[src/rtl/vga_timing_gen_if.sv]
// VGA raster timing bundle.
// master: the timing generator (consumes pix_en/restart, drives timing outputs).
// slave : the display pipeline / pads (drives pix_en/restart, consumes timing).
//   pix_en  - pixel-slot enable, raster advances only when 1
//   restart - synchronous raster restart, wins over pix_en
//   hs, vs  - sync outputs at configured polarity
//   active  - current slot is visible
//   vblank  - current line is at or beyond the visible line count
//   x, y    - pixel coordinates while active, else 0
//   sof/sol - one-clk strobes for start of frame / start of visible line
interface vga_timing_if #(
    parameter int CW = 11
);
    logic          pix_en;
    logic          restart;
    logic          hs;
    logic          vs;
    logic          active;
    logic          vblank;
    logic [CW-1:0] x;
    logic [CW-1:0] y;
    logic          sof;
    logic          sol;

    modport master (
        input  pix_en, restart,
        output hs, vs, active, vblank, x, y, sof, sol
    );

    modport slave (
        output pix_en, restart,
        input  hs, vs, active, vblank, x, y, sof, sol
    );
endinterface

[src/rtl/vga_timing_gen.sv]
// Parametrised VGA raster timing generator.
// Counters h/v name the next slot to present; every enabled edge registers the
// decoded outputs for (h,v) and then advances the raster by one slot.
// Ports:
//   clk  - system clock
//   rst  - asynchronous active-high reset
//   vif  - vga_timing_if.master (pix_en/restart in; hs, vs, active, vblank,
//          x, y, sof, sol out, all registered)
module vga_timing_gen #(
    parameter int   H_ACTIVE = 640,
    parameter int   H_FP     = 16,
    parameter int   H_SYNC   = 96,
    parameter int   H_BP     = 48,
    parameter int   V_ACTIVE = 480,
    parameter int   V_FP     = 10,
    parameter int   V_SYNC   = 2,
    parameter int   V_BP     = 33,
    parameter logic HS_POL   = 1'b0,
    parameter logic VS_POL   = 1'b0,
    parameter int   CW       = 11
) (
    input  logic         clk,
    input  logic         rst,
    vga_timing_if.master vif
);
    localparam int LINE  = H_ACTIVE + H_FP + H_SYNC + H_BP;
    localparam int FRAME = V_ACTIVE + V_FP + V_SYNC + V_BP;

    localparam logic [CW-1:0] H_LAST = CW'(LINE - 1);
    localparam logic [CW-1:0] V_LAST = CW'(FRAME - 1);
    localparam logic [CW-1:0] H_VIS  = CW'(H_ACTIVE);
    localparam logic [CW-1:0] V_VIS  = CW'(V_ACTIVE);
    localparam logic [CW-1:0] HS_BEG = CW'(H_ACTIVE + H_FP);
    localparam logic [CW-1:0] HS_END = CW'(H_ACTIVE + H_FP + H_SYNC);
    localparam logic [CW-1:0] VS_BEG = CW'(V_ACTIVE + V_FP);
    localparam logic [CW-1:0] VS_END = CW'(V_ACTIVE + V_FP + V_SYNC);

    logic [CW-1:0] h, v;
    logic [CW-1:0] h_nxt, v_nxt;

    logic          hs_q, vs_q, act_q, vbl_q, sof_q, sol_q;
    logic [CW-1:0] x_q, y_q;

    // Decode of the slot held in the counters (registered below, never
    // routed straight to the ports).
    logic slot_act, slot_hs, slot_vs, slot_vbl, slot_sof, slot_sol;

    always_comb begin
        slot_vbl = (v >= V_VIS);
        slot_act = (h < H_VIS) && !slot_vbl;
        slot_hs  = (h >= HS_BEG) && (h < HS_END);
        // v only changes on the wrap to h=0, so vs edges line up with h=0.
        slot_vs  = (v >= VS_BEG) && (v < VS_END);
        slot_sof = (h == '0) && (v == '0);
        slot_sol = (h == '0) && !slot_vbl;
    end

    always_comb begin
        h_nxt = h + 1'b1;
        v_nxt = v;
        if (h == H_LAST) begin
            h_nxt = '0;
            v_nxt = (v == V_LAST) ? '0 : v + 1'b1;
        end
    end

    always_ff @(posedge clk or posedge rst) begin
        if (rst) begin
            h     <= '0;
            v     <= '0;
            hs_q  <= ~HS_POL;
            vs_q  <= ~VS_POL;
            act_q <= 1'b0;
            vbl_q <= 1'b0;
            x_q   <= '0;
            y_q   <= '0;
            sof_q <= 1'b0;
            sol_q <= 1'b0;
        end else if (vif.restart) begin
            h     <= '0;
            v     <= '0;
            hs_q  <= ~HS_POL;
            vs_q  <= ~VS_POL;
            act_q <= 1'b0;
            vbl_q <= 1'b0;
            x_q   <= '0;
            y_q   <= '0;
            sof_q <= 1'b0;
            sol_q <= 1'b0;
        end else if (vif.pix_en) begin
            h     <= h_nxt;
            v     <= v_nxt;
            hs_q  <= slot_hs ? HS_POL : ~HS_POL;
            vs_q  <= slot_vs ? VS_POL : ~VS_POL;
            act_q <= slot_act;
            vbl_q <= slot_vbl;
            x_q   <= slot_act ? h : '0;
            y_q   <= slot_act ? v : '0;
            sof_q <= slot_sof;
            sol_q <= slot_sol;
        end else begin
            // Raster holds; strobes are one system clock wide regardless.
            sof_q <= 1'b0;
            sol_q <= 1'b0;
        end
    end

    assign vif.hs     = hs_q;
    assign vif.vs     = vs_q;
    assign vif.active = act_q;
    assign vif.vblank = vbl_q;
    assign vif.x      = x_q;
    assign vif.y      = y_q;
    assign vif.sof    = sof_q;
    assign vif.sol    = sol_q;
endmodule
[src/flat_wrapper.sv]
// flat-port wrapper written by rule: the top's interface ports become plain ports
module vga_timing_gen_flat 
#(
    parameter int   H_ACTIVE = 640,
    parameter int   H_FP     = 16,
    parameter int   H_SYNC   = 96,
    parameter int   H_BP     = 48,
    parameter int   V_ACTIVE = 480,
    parameter int   V_FP     = 10,
    parameter int   V_SYNC   = 2,
    parameter int   V_BP     = 33,
    parameter logic HS_POL   = 1'b0,
    parameter logic VS_POL   = 1'b0,
    parameter int   CW       = 11
)
  (clk, rst, vif_pix_en, vif_restart, vif_hs, vif_vs, vif_active, vif_vblank, vif_x, vif_y, vif_sof, vif_sol);
  vga_timing_if #(.CW(CW)) vif_i ();
  input  logic clk;
  input  logic rst;
  input wire logic [$bits(vif_i.pix_en)-1:0] vif_pix_en;
  input wire logic [$bits(vif_i.restart)-1:0] vif_restart;
  output wire logic [$bits(vif_i.hs)-1:0] vif_hs;
  output wire logic [$bits(vif_i.vs)-1:0] vif_vs;
  output wire logic [$bits(vif_i.active)-1:0] vif_active;
  output wire logic [$bits(vif_i.vblank)-1:0] vif_vblank;
  output wire logic [$bits(vif_i.x)-1:0] vif_x;
  output wire logic [$bits(vif_i.y)-1:0] vif_y;
  output wire logic [$bits(vif_i.sof)-1:0] vif_sof;
  output wire logic [$bits(vif_i.sol)-1:0] vif_sol;
  assign vif_i.pix_en = vif_pix_en;
  assign vif_i.restart = vif_restart;
  assign vif_hs = vif_i.hs;
  assign vif_vs = vif_i.vs;
  assign vif_active = vif_i.active;
  assign vif_vblank = vif_i.vblank;
  assign vif_x = vif_i.x;
  assign vif_y = vif_i.y;
  assign vif_sof = vif_i.sof;
  assign vif_sol = vif_i.sol;
  vga_timing_gen #(.H_ACTIVE(H_ACTIVE), .H_FP(H_FP), .H_SYNC(H_SYNC), .H_BP(H_BP), .V_ACTIVE(V_ACTIVE), .V_FP(V_FP), .V_SYNC(V_SYNC), .V_BP(V_BP), .HS_POL(HS_POL), .VS_POL(VS_POL), .CW(CW)) u_core (.clk(clk), .rst(rst), .vif(vif_i));
endmodule
[config.mk]
export PLATFORM = ihp-sg13g2
export DESIGN_NAME = vga_timing_gen_flat
export DESIGN_NICKNAME = d
export VERILOG_FILES = /design/src/rtl/vga_timing_gen_if.sv /design/src/rtl/vga_timing_gen.sv /design/src/flat_wrapper.sv
export SDC_FILE = /design/constraint.sdc
export NUM_CORES = 1
export LEC_CHECK = 0
export BUFFER_PORTS_ARGS = -buffer_cell sg13g2_buf_2
export CAP_MARGIN = 10
export CELL_PAD_IN_SITES_DETAIL_PLACEMENT = 1
export CELL_PAD_IN_SITES_GLOBAL_PLACEMENT = 2
export CORE_MARGIN = 30
export CORE_UTILIZATION = 35
export CTS_BUF_LIST = sg13g2_buf_8
export DETAILED_ROUTE_END_ITERATION = 10
export HOLD_SLACK_MARGIN = 0.08
export PLACE_DENSITY = 0.87
export SLEW_MARGIN = 20
export SYNTH_ARGS = -nofsm -noshare
export SYNTH_HDL_FRONTEND = slang
export SYNTH_SLANG_ARGS = --single-unit
export TNS_END_PERCENT = 50
[constraint.sdc]
create_clock -name clk -period 1.19 [get_ports clk]
set_input_delay 0.119 -clock clk [delete_from_list [all_inputs] [get_ports clk]]
set_output_delay 0.119 -clock clk [all_outputs]
set_load 0.05 [all_outputs]
==> impl_metrics.toml <==
[run_status]
status = "complete, no violations"

[floorplanning]
dieHeight_microns = 170.1
io_pins = 32
initial_core_util_pct = 35.38
core.rowCount = 29
nWellTaps = 0
core_sq_um = 12000
die-area_sq_um = 28940
fp.dieW_microns = 170.1

[detailed_routing]
drc = 0
first_iter_violations = 118
post_drt_via_cell_ratio = 6.098
first_pass_iters = 4
vias = 1982
routed_wl_microns = 8932
routedWlPerCell_microns = 27.48
ant_nets = 0

[timing]
hold_ws_ns = 0.1203
hold_viol = 0
setup_viol = 0
drv_slew = 0
finalCriticalPeriod_ns = 1.130
rsz0062_at_grt = "yes"
fmax_mhz = 884.6
relSlewSlack_pct = 90.33
finalClockSkew_ns = 0.002608
fin_crit_sh_pct = 95.00
tightest_slew_ns = 0.2425
finalWorstSetupSlack_ns = 0.05951
drv_fanout = 0

[logic_synthesis]
synth_ff_type = "dfrbpq_1"
yosysWarnings = 1
syn_area_per_cell_sq_um = 16.58
yosysMostFrequentCell = "dfrbpq_1"
yosysSeqAreaShare_pct = 54.25
synthTopCellsByCount = "47 x dfrbpq_1, 31 x nand2_1, 28 x nor2_1"
synthTopCellsByArea = "dfrbpq_1 54%, o21ai_1 5.3%, nand2_1 5.3%"
syn_inst = 256
ys_types = 27
synth_seq_cells = 47
synth_top_cell_area_share_pct = 54.25
synth_top_cell_by_area = "dfrbpq_1"
netlist_area_sq_um = 4244

[final_layout]
antenna_cells = 0
final_cells = 325
syn_to_final_growth_pct = 17.53
fin_nets = 330
nFillCells = 854
drive_gt1_share_pct = 16.92
post-route-util_pct = 41.58

[power_and_ir_drop]
p_leak_uw = 0.4316
power_density_nw_per_um2 = 670.8
p_int_uw = 2803
p_switching_uw = 542.7
irDropWorstVdd_mv = 6.204
total_power_uw = 3346
switching_share_pct = 16.22
pwr-share-comb_pct = 6.0
power_frac_clock_pct = 28.4
sequentialPowerShare_pct = 65.6

[critical_path]
critPathMaxFanout = 8
setup.worst_path.class = "reg -> reg"
cp.required_ns = 1.25
cp.arrival_ns = 1.19
critPathCaptureType = "flop"
cp-start-kind = "flop"

[grt]
track_usage_pct = 4.390
grt_max_degree = 9
antenna_found_initial = 0
grt_pass1_wl_microns = 14260
gr-total-overflow = 0
grt_pass1_vias = 2187

[clock_network]
htreeDepth = 3
clock_latency_ns = 0.18
root_buffer = "buf_8"
clock-sinks = 47
numCtsBuffers = 9
clock_path_buffers = 2
holdBufCountCts = 0
postCtsSetupBuffers = 0
cts_tree = "built"
cts.clk_slew.worst_paths_ns = 0.03

[hold_path]
hp-class = "in -> reg"

[run]
drv_cap = 0

[placement]
dp_slack_ns = 0.01014
dp.final_hpwl_microns = 6989
dpl.cell_count = 315
port_buffers = 28
gp_congestion = 0.4907
[state kept, by name (all words and copies together) (netlist names)]
name,cells
u_core.h,11
u_core.vif.sol,1
u_core.vif.active,1
u_core.vif.hs,1
u_core.vif.vblank,1
u_core.vif.vs,1
u_core.v,11
u_core.vif.y,9
u_core.vif.x,10
u_core.vif.sof,1
[power groups by stage]
| stage | sequential, uW | combinational [uW] | clock (uW) |
|---|---|---|---|
| 4_1_cts | 2190 | 205 | 979 |
| 2_1_floorplan | 2250 | 100 | 0 |
| 6_report | 2190 | 202 | 949 |
| 3_5_place_dp | 2210 | 202 | 0 |
| 5_1_grt | 2190 | 222 | 1030 |
| 3_3_place_gp | 2210 | 200 | 0 |
[critical path: stages (launching register included)]
cell	delay (ns)
dfrbpq_1	0.19
nand3_1	0.10
or4_2	0.32
nor4_1	0.21
mux2_1	0.19
[worst paths after layout]
path | from | to | slack [ns] | cells past startpoint
setup / recovery | u_core.h[3] | u_core.v[8] | 0.06 | 4
hold / removal | vif_restart | u_core.h[7] | 0.12 | 2
setup reg to reg | u_core.h[3] | u_core.v[8] | 0.06 | 4
hold reg to reg | u_core.vif.x[8] | u_core.vif.x[8] | 0.28 | 2
max in group asynchronous | rst | u_core.v[5] | 0.60 | 3
min in group asynchronous | rst | u_core.h[8] | 0.28 | 2
[cell type report]
cell class | instances | area (sq um) | area share (%)
Clock buffer | 9 | 212.3 | 4.256
Clock inverter | 1 | 5.443 | 0.1091
Timing Repair Buffer | 73 | 624.2 | 12.51
Inverter | 24 | 130.6 | 2.619
Tie cell | 3 | 21.77 | 0.4365
Multi-Input combinational cell | 168 | 1691 | 33.90
Sequential cell | 47 | 2302 | 46.16
[routing by layer]
layer / GRT usage, % / up-vias / wire [microns]
Metal1: - / 1037 / -
Metal2: 10.75 / 925 / 4605
Metal3: 7.184 / 20 / 4216
Metal4: 0 / 0 / 109
Metal5: 0 / - / 0
[through the flow]
step           setup TNS, ns  cell area (sq um)
2_1_floorplan              0               4258
3_3_place_gp               0               4719
3_5_place_dp               0               4719
4_1_cts                    0               4937
5_1_grt             -0.05812               4988
6_report                   0               4988
[cell families (layout without fill, tap and decap cells)]
family,count (synthesis),in the layout,synth area share (%)
compound gates,31,31,6.712
mux,8,8,3.420
simple gates,121,121,25.95
flops,47,47,54.25
other cells,1,3,0.1710
buf+inv,40,107,6.755
xor+xnor,8,8,2.736
[placed cells by master (no fill, tap or decap), drive strengths merged]
cell     n
nand3    9
or3      5
buf     82
nand3b   3
nor2    28
o21ai   25
and2     3
and4     3
tielo    3
a21oi    5
nand4    8
mux2     8
xnor2    8
dfrbpq  47
inv     25
nor3    11
or4      2
nor2b    1
or2      3
nand2   32
a21o     1
nor4    13
[repair_timing]
item,in CTS,in global routing
cloned,0,0
setup endpoints to repair,1,25
endpoints found under the hold margin,0,0
resized for setup,0,9
pin swaps,1,2
No activity file was read; power rests on OpenSTA's default activity.
